## config.mk

```make
export PLATFORM = ihp-sg13g2
export DESIGN_NAME = mode_counter
export DESIGN_NICKNAME = d
export VERILOG_FILES = /design/src/rtl/mode_counter_pkg.sv /design/src/rtl/mode_counter_sat_counter.sv /design/src/rtl/mode_counter.sv
export SDC_FILE = /design/constraint.sdc
export NUM_CORES = 1
export LEC_CHECK = 0
export BUFFER_PORTS_ARGS = -buffer_cell sg13g2_buf_4
export CORE_UTILIZATION = 30
export CTS_CLUSTER_DIAMETER = 120
export DETAILED_ROUTE_END_ITERATION = 10
export GPL_TIMING_DRIVEN = 0
export RECOVER_POWER = 100
export SLEW_MARGIN = 15
export SYNTH_ARGS = -nofsm -noshare
export SYNTH_HDL_FRONTEND = slang
export SYNTH_SLANG_ARGS = --single-unit
```

## constraint.sdc

```tcl
create_clock -name clock_i -period 1.44 [get_ports clock_i]
set_input_delay 0.144 -clock clock_i [delete_from_list [all_inputs] [get_ports clock_i]]
set_output_delay 0.144 -clock clock_i [all_outputs]
set_load 0.02 [all_outputs]
```

## src/rtl/mode_counter_pkg.sv

```systemverilog
// Shared definitions for the mode_counter block: FSM state encoding.
package mode_counter_pkg;

  typedef enum logic [1:0] {
    ST_IDLE  = 2'd0,
    ST_RUN   = 2'd1,
    ST_PAUSE = 2'd2,
    ST_DONE  = 2'd3
  } state_t;

endpackage

```

## src/rtl/mode_counter_sat_counter.sv

```systemverilog
// Saturating up-counter with synchronous clear; used for the reload (wrap) count.
module sat_counter #(
  parameter int WIDTH = 8
) (
  input  logic             clock_i,
  input  logic             reset_i,
  input  logic             clear_i,
  input  logic             inc_i,
  output logic [WIDTH-1:0] count_o
);

  logic [WIDTH-1:0] count_q;
  logic [WIDTH-1:0] count_d;

  always_comb begin
    count_d = count_q;
    if (clear_i) begin
      count_d = '0;
    end else if (inc_i && (count_q != '1)) begin
      count_d = count_q + WIDTH'(1);
    end
  end

  always_ff @(posedge clock_i or posedge reset_i) begin
    if (reset_i) begin
      count_q <= '0;
    end else begin
      count_q <= count_d;
    end
  end

  assign count_o = count_q;

endmodule

```

## src/rtl/mode_counter.sv

```systemverilog
// Runtime-limit up/down counter with one-shot / auto-reload modes, start/stop control,
// pause on enable low, terminal tick and a saturating reload count.
module mode_counter
  import mode_counter_pkg::*;
#(
  parameter int WIDTH      = 11,
  parameter int WRAP_WIDTH = 8
) (
  input  logic                  clock_i,
  input  logic                  reset_i,
  input  logic                  start_i,
  input  logic                  stop_i,
  input  logic                  enable_i,
  input  logic                  dir_down_i,
  input  logic                  reload_i,
  input  logic [WIDTH-1:0]      limit_i,
  output logic [WIDTH-1:0]      count_o,
  output logic                  busy_o,
  output logic                  done_o,
  output logic                  tick_o,
  output logic [WRAP_WIDTH-1:0] wraps_o
);

  state_t           state_q, state_d;
  logic [WIDTH-1:0] count_q, count_d;
  logic [WIDTH-1:0] limit_q, limit_d;
  logic             down_q, down_d;
  logic             reload_q, reload_d;
  logic             busy_q, busy_d;
  logic             done_q, done_d;
  logic             tick_q, tick_d;
  logic             wrap_clear, wrap_inc;

  logic [WIDTH-1:0] term_val;
  logic [WIDTH-1:0] reload_val;
  logic             at_term;

  // Up runs 0 -> limit, down runs limit -> 0; reload returns to the start point.
  assign term_val   = down_q ? '0 : limit_q;
  assign reload_val = down_q ? limit_q : '0;
  assign at_term    = (count_q == term_val);

  always_comb begin
    state_d    = state_q;
    count_d    = count_q;
    limit_d    = limit_q;
    down_d     = down_q;
    reload_d   = reload_q;
    busy_d     = busy_q;
    done_d     = done_q;
    tick_d     = 1'b0;
    wrap_clear = 1'b0;
    wrap_inc   = 1'b0;

    if (stop_i) begin
      state_d = ST_IDLE;
      busy_d  = 1'b0;
    end else if (start_i) begin
      limit_d    = limit_i;
      down_d     = dir_down_i;
      reload_d   = reload_i;
      count_d    = dir_down_i ? limit_i : '0;
      done_d     = 1'b0;
      busy_d     = 1'b1;
      state_d    = ST_RUN;
      wrap_clear = 1'b1;
    end else begin
      case (state_q)
        ST_RUN, ST_PAUSE: begin
          if (enable_i) begin
            if (at_term) begin
              tick_d = 1'b1;
              if (reload_q) begin
                count_d  = reload_val;
                wrap_inc = 1'b1;
                state_d  = ST_RUN;
              end else begin
                done_d  = 1'b1;
                busy_d  = 1'b0;
                state_d = ST_DONE;
              end
            end else begin
              count_d = down_q ? (count_q - WIDTH'(1)) : (count_q + WIDTH'(1));
              state_d = ST_RUN;
            end
          end else begin
            state_d = ST_PAUSE;
          end
        end
        default: ;
      endcase
    end
  end

  always_ff @(posedge clock_i or posedge reset_i) begin
    if (reset_i) begin
      state_q  <= ST_IDLE;
      count_q  <= '0;
      limit_q  <= '0;
      down_q   <= 1'b0;
      reload_q <= 1'b0;
      busy_q   <= 1'b0;
      done_q   <= 1'b0;
      tick_q   <= 1'b0;
    end else begin
      state_q  <= state_d;
      count_q  <= count_d;
      limit_q  <= limit_d;
      down_q   <= down_d;
      reload_q <= reload_d;
      busy_q   <= busy_d;
      done_q   <= done_d;
      tick_q   <= tick_d;
    end
  end

  sat_counter #(
    .WIDTH(WRAP_WIDTH)
  ) u_wraps (
    .clock_i (clock_i),
    .reset_i (reset_i),
    .clear_i (wrap_clear),
    .inc_i   (wrap_inc),
    .count_o (wraps_o)
  );

  assign count_o = count_q;
  assign busy_o  = busy_q;
  assign done_o  = done_q;
  assign tick_o  = tick_q;

endmodule
```

Yosys cells after proc, flatten, opt, wreduce, memory -nomap -nowiden
Cells that the tools add are included.
W data, S select, Z words.
Operators by class
  reduce and logical (&&, ||, !) cells: 13
  bitwise operators: 1
  mux-type cells: 41
  add/subtract/negate cells: 3
  equal/unequal tests: 7
Operator list (number)
  $mux W11: 9
  $mux W1: 24
  $mux W8: 2
  $mux W2: 6
  $add A11 B1 Y11 const B: 1
  $eq A11 B11 Y1: 1
  $sub A11 B1 Y11 const B: 1
  $reduce_bool A3 Y1: 3
  $add A8 B1 Y8 const B: 1
  $ne A8 B8 Y1 const B: 1
  $reduce_and A4 Y1: 2
  $reduce_bool A2 Y1: 4
  $ne A3 B3 Y1 const B: 2
  $reduce_and A5 Y1: 1
  $eq A2 B1 Y1 const B: 1
  $eq A2 B2 Y1 const B: 1
  $ne A2 B2 Y1 const B: 1
  $reduce_and A2 Y1: 1
  $reduce_or A2 Y1: 1
  $logic_and A1 B1 Y1: 1
  $not A1 Y1: 1
Word-level totals
  register bits after elaboration: 37
  logic and storage cells: 74
  output and inout port bits: 22

Depth between registers and ports, before layout
Gate-level depths: netlist (run 1).
  depth after elaboration: 10
  mapped depth: 11
  gate-level depth less buffers: 7

Cells and area by module
From an unflattened synthesis (run 1), not the netlist that was laid out.
Second synthesis, totals
  cell total of the unflattened synthesis: 284
  area, all modules: 4464.9 um2
Modules (own cells, without submodules)
  mode_counter: cells an instance 241, times used 1, area each 3742.7 um2
  sat_counter: cells an instance 43, times used 1, area each 722.1 um2

Least setup slack after synthesis (run 1)
OpenSTA, ideal clock, no wires.
  path kind: register to register
  start point: register count_q[1], in the netlist count_o[1]
  end point: register count_q[6], in the netlist count_o[6]
  path buffers: 4
  arrival: 1.386 ns
  library setup time: 0.123 ns
  stages on the path, launching flop included: 11
  path slack: -0.069 ns
  period minus slack after synthesis: 1.509 ns
  cell sequence: dfrbpq_1 -> buf_8 -> nor2b_2 -> nor4_2 -> nand3_1 -> a221oi_1 -> buf_4 -> a21o_2 -> buf_8 -> buf_16 -> mux2_1
Between the ends
  cells in the longest elaborated chain, start to end: 6
  elaborated cells on any way between the ends: 10
  those cells by class: 2 x add/sub; 2 x eq/ne; 5 x mux; 1 x reduce/logical
Ends and longest elaborated chain
  start, declared: line mode_counter.sv:25  | logic [WIDTH-1:0] count_q, count_d;
  start signal, assigned: line mode_counter.sv:107  | count_q <= count_d;
  $add A11 B1 Y11 or $sub A11 B1 Y11 (tied branches): line mode_counter.sv:83  | count_d = down_q ? (count_q - WIDTH'(1)) : (count_q + WIDTH'(1));
  $mux W11: line mode_counter.sv:83
  $mux W11: line mode_counter.sv:71  | if (at_term) begin
  $mux W11: line mode_counter.sv:70  | if (enable_i) begin
  $mux W11: line mode_counter.sv:68  | case (state_q)
  $mux W11: line mode_counter.sv:58  | end else if (start_i) begin
Several ways; a longest one is shown, not always the timed one. The select of a mux whose other input is x is not followed.
A chain may end at the register's enable or synchronous reset.

Worst setup path after layout (run 1)
  start point: register count_q[5], in the netlist count_o[5]
  end point: register count_q[6], in the netlist count_o[6]
The elaborated chain is that of the path after synthesis.

==> results.md, run 1 <==
- Status: complete, but fails checks
- Violated checks: setup timing
- Top-area cell type share of the netlist area: 0.385
- Final setup fails: 26
- Tmin final: 1.77 ns
- R2R depth: 12
- Worst EP required: 1.55 ns
- Crit-path max FO: 8
- Clk pin slew, worst setup/hold paths: 0.04 ns
- Worst Setup End Kind: flop
- Max-fanout violation count: 0
- MaxCap Viol Count: 0
- Hpwl dp: 8550 µm
- Peak supply drop: 8380 µV
- Worst skew pair latency: 0.23 ns
- Die width: 160 µm
- GRT Overall Usage: 0.0656
- Cell Area, Placed: 0.00546 mm²
- Antenna violations before repair: 0
- Design Area, Final: 0.00606 mm²
- Mapped Avg Cell Area: 15.8 µm²
- DIE AREA: 0.0257 mm²
- Number of synthesized register bits: 37
- Max-slew violations: 0
- Remaining antenna violation count: 0
- Setup slack after layout: -0.331 ns
- Via Count: 2604
- Unrepaired setup endpoints after global routing: true
- Worst-path cell with the longest stage delay: dfrbpq_2
- Cts bufs inserted: 9
- PD cells: 552 mW/mm²
- Initial Util: 0.312
- CTS tree: built
- Worst path depth: 12
- Mapped Area: 0.00471 mm²
- H-tree level count: 3
- Synth area leaders: dfrbpq_1, mux2_1, nor2b_1, o21ai_1, buf_8
- Reg2reg end: count_o[6]
- Worst path cell trace: buf_16 > nor2b_2 > nor4_2 > nand3_1 > a221oi_1 > buf_4 > buf_16 > a21o_2 > buf_16 > buf_16 > buf_16 > mux2_1
- Seq/Total Area, Yosys: 0.385
- R2R Setup Slk: -0.33 ns
- Placed cell count: 360
- Area Growth Syn to Fin: 28.8%
- Grt total ovfl: 0
- Slew Limit Headroom: 0.887
- Total core area: 0.0151 mm²
- Antenna diode count: 0
- Clock Skews: 0.00347 ns
- Syn nets: 315
- Worst Hold Depth: 2
- Hold EP: busy_o
- Row cnt: 32
- Post-synth top flop: dfrbpq_1
- Drt via density: 6.32
- Non-filler cells, final: 412
- Mapped Cells: 297
- Worst Path Buf+Inv: 6
- Routability cong.: 0.471
- Top delay family on crit path: buffers and inverters
- Starting DRC count in detailed routing: 134
- CP Data Arrival Time: 1.88 ns
- CTS max path bufs: 2
- Root Buffer: buf_4
- Fin crit share: 1.23
- IO buf count: 38
- Max Freq: 565 MHz
- LEAKAGE: 600 nW
- Hold Path Class: in2reg
- Startpoint types: flop
- Cell with the most instances after synthesis: dfrbpq_1
- Worst min-delay path startpoint: stop_i
- CP Class: reg2reg
- Share of layout cells above drive strength 1: 0.221
- Total iterations of the first detailed-routing run: 6
- Fin nets: 425
- DR WL/cell: 29.2 µm
- Top cells by count, synth: dfrbpq_1, nor2b_1, o21ai_1
- Largest net degree at the start of global routing: 9
- First-pass GRT wire length: 18900 µm
- Vias in the first global route: 2690
- Die height: 160 µm
- # DRC: 0
- Final count of hold timing violations: 0
- Cell accounting for the most synthesized area: dfrbpq_1
- Slew @ Worst Pin: 0.284 ns
- Clk sinks: 37
- Yosys Warn Count: 1
- I/O Pins: 40
- Critical R2R Launch: count_o[5]
- Final wirelength: 12100 µm
- Yosys cell types: 38
- Post-Route Setup TNS: -6.12 ns
- Max stage delay on crit path: 0.22 ns
- Well tap count: 0
- Most used cell, CP: buf_16
timing repair:
| action | CTS | global route |
|---|---|---|
| setup buffers | 40 | 9 |
| pin swaps | 18 | 9 |
| hold buffers | 0 | 0 |
| resized for setup | 52 | 6 |
| endpoints found under the setup margin | 31 | 31 |
layout by cell type (no fill, tap or decap), types with 2 or more instances in the layout:
cell type | netlist | routed
buf_1 | 8 | 73
buf_4 | 3 | 37
dfrbpq_1 | 37 | 27
o21ai_1 | 21 | 21
nor2_1 | 19 | 19
mux2_1 | 19 | 19
inv_1 | 16 | 18
nor2b_1 | 21 | 16
a21oi_1 | 15 | 15
nand3_1 | 14 | 14
nand2_1 | 14 | 13
and2_1 | 12 | 12
a22oi_1 | 11 | 11
dfrbpq_2 | 0 | 10
buf_8 | 6 | 8
nand4_1 | 8 | 8
xnor2_1 | 8 | 8
buf_2 | 2 | 7
nor3_1 | 7 | 7
xor2_1 | 7 | 7
nor2b_2 | 1 | 6
a221oi_1 | 6 | 6
buf_16 | 1 | 6
or3_1 | 5 | 5
mux2_2 | 5 | 5
or2_1 | 4 | 4
nor4_2 | 4 | 4
nor4_1 | 4 | 4
and4_1 | 3 | 3
a21o_1 | 3 | 3
nand2b_1 | 3 | 3
or2_2 | 2 | 2
and3_1 | 2 | 2
how the worst max path moves through the flow:
stage	end	slack, ns	startpoint
3_5_place_dp	count_o[0]	-1.14	count_o[1]
2_1_floorplan	count_o[6]	0.004	count_o[5]
6_report	count_o[6]	-0.33	count_o[5]
5_1_grt	count_o[6]	-0.38	count_o[5]
4_1_cts	count_o[0]	-0.19	count_o[1]
3_3_place_gp	count_o[3]	-0.12	start_i
kinds of logic (layout without fill, tap and decap cells):
logic type	count (synthesis)	count (layout)	share of synthesized area
compound gates	58	58	0.128
flops	37	37	0.385
simple gates	127	127	0.263
buf+inv	36	151	0.0837
mux	24	24	0.0945
xor+xnor	15	15	0.0463
through the flow:
step / power, W / setup WS [ns] / utilization / hold slack (ns)
6_report: 0.00335 / -0.331 / 0.402 / 0.0551
5_1_grt: 0.00351 / -0.377 / 0.402 / 0.0251
4_1_cts: 0.00334 / -0.193 / 0.406 / 0.0464
3_5_place_dp: 0.00265 / -1.14 / 0.362 / 0.295
3_3_place_gp: 0.00259 / -0.117 / 0.350 / 0.292
2_1_floorplan: 0.00232 / 0.00449 / - / 0.197
worst reg2reg max path, stage by stage (launching register included):
cell	delay (ns)
dfrbpq_2	0.22
buf_16	0.09
nor2b_2	0.03
nor4_2	0.16
nand3_1	0.19
a221oi_1	0.22
buf_4	0.17
buf_16	0.08
a21o_2	0.13
buf_16	0.09
buf_16	0.06
buf_16	0.07
mux2_1	0.15
state kept, by name (all words and copies together), names as in the netlist:
signal and cells:
reload_q 1, done_o 1, limit_q 11, count_o 11, busy_o 1, tick_o 1, u_wraps.count_o 8, state_q 2
down_q 1
per-layer routing:
layer	global-route usage	routed length, µm	vias up	share of wire
Metal5	0	110	-	0.0091
Metal2	0.162	6000	1185	0.50
Metal1	-	-	1299	-
Metal3	0.0992	5100	110	0.42
Metal4	0.00988	839	10	0.070
area by class of cell:
type | count | area (µm²)
inverters | 16 | 88.9
flip-flops and latches | 37 | 1830
clock buffers | 13 | 160
clock inverters | 3 | 16.3
multi-input cells | 224 | 2520
fillers | 954 | 9030
plain buffers | 15 | 196
repair buffers | 104 | 1250
report_power, final:
part | switching (W) | total [W] | internal [W]
combinational | 0.000541 | 0.00116 | 0.000614
clock | 0.000255 | 0.000522 | 0.000266
sequential | 0.000110 | 0.00167 | 0.00156
total | 0.000907 | 0.00335 | 0.00244
(Power assumes the default switching activity.)
==> run 2, diff against run 1 <==
--- a/config.mk
+++ b/config.mk
@@ -11,7 +11,10 @@
 export DETAILED_ROUTE_END_ITERATION = 10
 export GPL_TIMING_DRIVEN = 0
 export RECOVER_POWER = 100
+export SETUP_SLACK_MARGIN = 0.02
+export SKIP_CTS_REPAIR_TIMING = 1
 export SLEW_MARGIN = 15
 export SYNTH_ARGS = -nofsm -noshare
 export SYNTH_HDL_FRONTEND = slang
 export SYNTH_SLANG_ARGS = --single-unit
+export TNS_END_PERCENT = 50
==> run 2 against run 1 <==
Compared with the run above: the flow still finishes with violations (setup timing); worst setup slack gained 0.016 ns; maximum frequency grew 0.93%; clock-buffer cell count shrank 1; hold slack is essentially flat; global-route usage shrank 0.82 points; utilization is essentially flat; largest cell class unchanged.
==> results.md, run 2 (synthesis gave the netlist of run 1 again) <==
- Status: complete, but fails checks
- Violated checks: setup timing
- DR WL/cell: 28.2 µm
- CP Data Arrival Time: 1.86 ns
- # DRC: 0
- LEAKAGE: 604 nW
- Clock Skews: 0.00955 ns
- Routability cong.: 0.484
- Startpoint types: flop
- CTS max path bufs: 2
- Cts bufs inserted: 9
- Tmin final: 1.75 ns
- Via Count: 2503
- Worst-path cell with the longest stage delay: dfrbpq_2
- Share of layout cells above drive strength 1: 0.242
- Final count of hold timing violations: 0
- Placed cell count: 360
- Multi-input logic area: 0.00253 mm²
- Fin nets: 411
- Critical R2R Launch: count_o[1]
- Worst Setup End Kind: flop
- Antenna violations before repair: 0
- Commonest non-fill, non-tap cells in the layout: buf_1, buf_4, dfrbpq_1, o21ai_1
- DIE AREA: 0.0257 mm²
- Initial Util: 0.312
- Setup slack after layout: -0.315 ns
- Slew @ Worst Pin: 0.302 ns
- Final wirelength: 11200 µm
- Max-fanout violation count: 0
- CP Class: reg2reg
- Most common cell after layout, fill and taps aside: buf_1
- Remaining antenna violation count: 0
- First-pass GRT wire length: 16500 µm
- Worst min-delay path startpoint: stop_i
- Worst path cell trace: buf_8 > buf_16 > nor2b_2 > nor4_2 > nand3_1 > a221oi_1 > buf_4 > buf_16 > a21o_2 > buf_8 > buf_16 > buf_1 > buf_1 > nor3_1 > a22oi_1
- Power Total: 0.00332 W
- Vias in the first global route: 2449
- H-tree level count: 3
- MaxCap Viol Count: 0
- Non-filler cells, final: 397
- Fin crit share: 1.22
- Clk pin slew, worst setup/hold paths: 0.04 ns
- Fill count: 954
- Worst Path Buf+Inv: 8
- Worst skew pair latency: 0.23 ns
- CTS tree: built
- R2R depth: 15
- Hold Slack: 0.0555 ns
- Unrepaired setup endpoints after global routing: true
- Hold Path Class: in2reg
- Row cnt: 32
- Peak supply drop: 6820 µV
- I/O Pins: 40
- Most used cell, CP: buf_16
- Finished Core Util: 0.401
- Total iterations of the first detailed-routing run: 4
- R2R Setup Slk: -0.31 ns
- Die width: 160 µm
- Largest net degree at the start of global routing: 9
- Final setup fails: 20
- Worst Hold Depth: 2
- Total core area: 0.0151 mm²
- Max stage delay on crit path: 0.20 ns
- Worst EP required: 1.54 ns
- Max-slew violations: 0
- Clk sinks: 37
- Sequential Area: 0.00182 mm²
- Crit-path max FO: 6
- Top delay family on crit path: buffers and inverters
- Drt via density: 6.30
- Area Growth Syn to Fin: 28.7%
- Hold EP: state_q[0]
- Hpwl dp: 8220 µm
- Die height: 160 µm
- Reg2reg end: count_o[4]
- Max Freq: 570 MHz
- Root Buffer: buf_4
- Slew Limit Headroom: 0.880
- Antenna diode count: 0
- GRT Overall Usage: 0.0573
- PD cells: 548 mW/mm²
- Well tap count: 0
- IO buf count: 38
- Grt total ovfl: 0
- Starting DRC count in detailed routing: 215
[run 2: changes by cell type in the layout (fill, tap and decap cells not counted), sizes merged]
cell  delta
buf     -15
[run 2: worst max-delay path by stage]
stage,startpoint,end,slack [ns],cells after the start
detailed placement,count_o[5],count_o[2],-1.07,14
global route,count_o[1],count_o[4],-0.40,15
floorplan,count_o[2],count_o[6],0.01,10
finish,count_o[1],count_o[4],-0.31,15
CTS,count_o[1],count_o[2],-1.10,14
global placement,start_i,count_o[3],-0.11,10
[run 2: worst register-to-register path, stage by stage, from the launching register on]
cell and delay, ns:
dfrbpq_2 0.20, buf_8 0.08, buf_16 0.06, nor2b_2 0.03
nor4_2 0.16, nand3_1 0.17, a221oi_1 0.18, buf_4 0.15
buf_16 0.08, a21o_2 0.10, buf_8 0.08, buf_16 0.07
buf_1 0.08, buf_1 0.08, nor3_1 0.05, a22oi_1 0.07
[run 2: routing by layer]
layer | global-route usage | wire, µm | part of all wire | vias to the layer above
Metal5 | 0 | 0 | 0 | -
Metal4 | 0 | 643 | 0.057 | 0
Metal3 | 0.0922 | 4930 | 0.44 | 96
Metal2 | 0.143 | 5620 | 0.50 | 1132
Metal1 | - | - | - | 1275
[run 2: where the power goes]
part / internal, W / switching, W / total, W
registers: 0.00155 / 0.000115 / 0.00167
clock network: 0.000259 / 0.000272 / 0.000531
logic: 0.000621 / 0.000498 / 0.00112
total: 0.00243 / 0.000884 / 0.00332
[run 2: area by class of cell]
| class | count | share of cell area |
|---|---|---|
| buffer | 18 | 0.0443 |
| timing repair buffer | 87 | 0.193 |
| clock buffer | 12 | 0.0252 |
| inverter | 16 | 0.0150 |
| multi-input combinational | 224 | 0.418 |
| sequential | 37 | 0.301 |
| clock inverter | 3 | 0.00270 |
[run 2: through the flow]
step / TNS, ns / setup WS (ns) / instance area [µm²]
after floorplan: 0 / 0.0114 / 4730
after CTS: -16.93 / -1.10 / 5640
after detailed placement: -18.07 / -1.07 / 5470
after global placement: -1.41 / -0.112 / 5290
final: -5.09 / -0.315 / 6060
after global routing: -6.71 / -0.403 / 6060
==> run 3, diff against run 2 <==
--- a/config.mk
+++ b/config.mk
@@ -9,7 +9,6 @@
 export CORE_UTILIZATION = 30
 export CTS_CLUSTER_DIAMETER = 120
 export DETAILED_ROUTE_END_ITERATION = 10
-export GPL_TIMING_DRIVEN = 0
 export RECOVER_POWER = 100
 export SETUP_SLACK_MARGIN = 0.02
 export SKIP_CTS_REPAIR_TIMING = 1
==> constraint.sdc (replaced) <==
create_clock -name clock_i -period 2.25 [get_ports clock_i]
set_input_delay 0.225 -clock clock_i [delete_from_list [all_inputs] [get_ports clock_i]]
set_output_delay 0.225 -clock clock_i [all_outputs]
set_load 0.02 [all_outputs]
==> run 3 against run 2 <==
Compared with the run above: the run now ends clean; flip-flop and latch count unchanged; worst setup slack gained 0.61 ns; register-to-register slack gained 0.61 ns; maximum frequency is 10% lower; combinational power decreased by 56%; highest routed layer unchanged.
==> results.md, run 3 (synthesis gave the netlist of run 1 again) <==
- Vias in the first global route: 2368
- MaxCap Viol Count: 0
- # DRC: 0
- Largest net degree at the start of global routing: 9
- Starting DRC count in detailed routing: 130
- Grt total ovfl: 0
- Most common cell after layout, fill and taps aside: buf_1
- Max stage delay on crit path: 0.31 ns
- Hold Path Class: in2reg
- GRT Overall Usage: 0.0523
- Clock Skews: 0.00598 ns
- Total core area: 0.0151 mm²
- Die width: 160 µm
- Tmin final: 1.95 ns
- Die height: 160 µm
- Startpoint types: flop
- Commonest non-fill, non-tap cells in the layout: buf_1, dfrbpq_1, buf_4, o21ai_1, nor2b_1
- Slew @ Worst Pin: 0.348 ns
- Unrepaired setup endpoints after global routing: false
- Clk pin slew, worst setup/hold paths: 0.04 ns
- DIE AREA: 0.0257 mm²
- Share of layout cells above drive strength 1: 0.110
- CP Data Arrival Time: 2.06 ns
- Worst-path cell with the longest stage delay: buf_1
- GR Util Metal2: 0.124
- Crit-path max FO: 8
- Pre-CTS WS: 0.383 ns
- Final wirelength: 9520 µm
- Setup slack after layout: 0.299 ns
- Fin crit share: 0.867
- H-tree level count: 3
- Metal3 GRT Util: 0.0887
- CTS tree: built
- Finished Core Util: 0.340
- Hpwl dp: 7630 µm
- IO buf count: 39
- PD cells: 365 mW/mm²
- Status: finished, final reports clean
- Initial Util: 0.312
- Worst EP required: 2.35 ns
- Top delay family on crit path: simple AND/OR/NAND/NOR gates
- CP Class: reg2reg
- Metal2 WL: 4750 µm
- Root Buffer: buf_4
- Metal4 Track Usage GR: 0
- Routed wl Metal4: 176 µm
- Worst skew pair latency: 0.23 ns
- First-pass GRT wire length: 15400 µm
- Post-Route Setup TNS: 0 ns
- CTS max path bufs: 2
- Drt via density: 6.44
- Antenna violations before repair: 0
- Total iterations of the first detailed-routing run: 4
- Worst path cell trace: buf_1 > nor2b_1 > nor4_1 > nand3_1 > a221oi_1 > buf_1 > mux2_2 > a221oi_1 > a21oi_2
- Power Total: 0.00187 W
- Area Growth Syn to Fin: 8.91%
- Max Freq: 512 MHz
- Worst Setup End Kind: flop
- Peak supply drop: 4240 µV
- Final setup fails: 0
- Via Count: 2285
- Row cnt: 32
- Clk sinks: 37
- Hold Slack: 0.139 ns
- Final count of hold timing violations: 0
- Slew Limit Headroom: 0.861
- Fin nets: 372
- Fill count: 1023
- Metal3 WL: 4590 µm
- Max-slew violations: 0
- Worst Path Buf+Inv: 2
- Max-fanout violation count: 0
- Cts bufs inserted: 9
- Remaining antenna violation count: 0
- GR peak layer: Metal2
- Routability cong.: 0.486
- Well tap count: 0
- Antenna diode count: 0
- I/O Pins: 40
- LEAKAGE: 638 nW
- DR WL/cell: 26.8 µm
[run 3: cell count changes in the layout (fill, tap and decap cells not counted), sizes merged]
cell | previous run | this run
buf | 116 | 74
[run 3: final cells by class]
class	count	area, µm²	share of cell area
Clock buffer	9	131	0.0255
Inverter	16	87.1	0.0170
Timing Repair Buffer	66	599	0.117
Multi-Input combinational cell	224	2480	0.484
Sequential cell	37	1810	0.354
Clock inverter	3	16.3	0.00319
[run 3: worst paths after layout]
path / from / end / slack (ns) / cells after the start
setup / recovery: count_o[7] / count_o[3] / 0.30 / 9
hold / removal: stop_i / state_q[0] / 0.14 / 2
setup reg to reg: count_o[7] / count_o[3] / 0.30 / 9
hold reg to reg: busy_o / busy_o / 0.31 / 2
max in group asynchronous: reset_i / limit_q[6] / 1.28 / 4
min in group asynchronous: reset_i / u_wraps.count_o[4] / 0.48 / 2
[run 3: layer usage]
metal,up-vias,part of all wire
Metal1,1195,-
Metal2,1071,0.50
Metal3,19,0.48
Metal4,0,0.018
Metal5,-,0
[run 3: report_power, final]
group | switching, W | internal, W
sequential | 0.0000780 | 0.000989
combinational | 0.000265 | 0.000233
clock | 0.000154 | 0.000150
total | 0.000496 | 0.00137
[run 3: metrics by stage]
step / cells / cell area [µm²]
2_1_floorplan: 297 / 4710
3_3_place_gp: 343 / 5170
3_5_place_dp: 343 / 5170
4_1_cts: 355 / 5310
5_1_grt: 355 / 5130
6_report: 355 / 5130
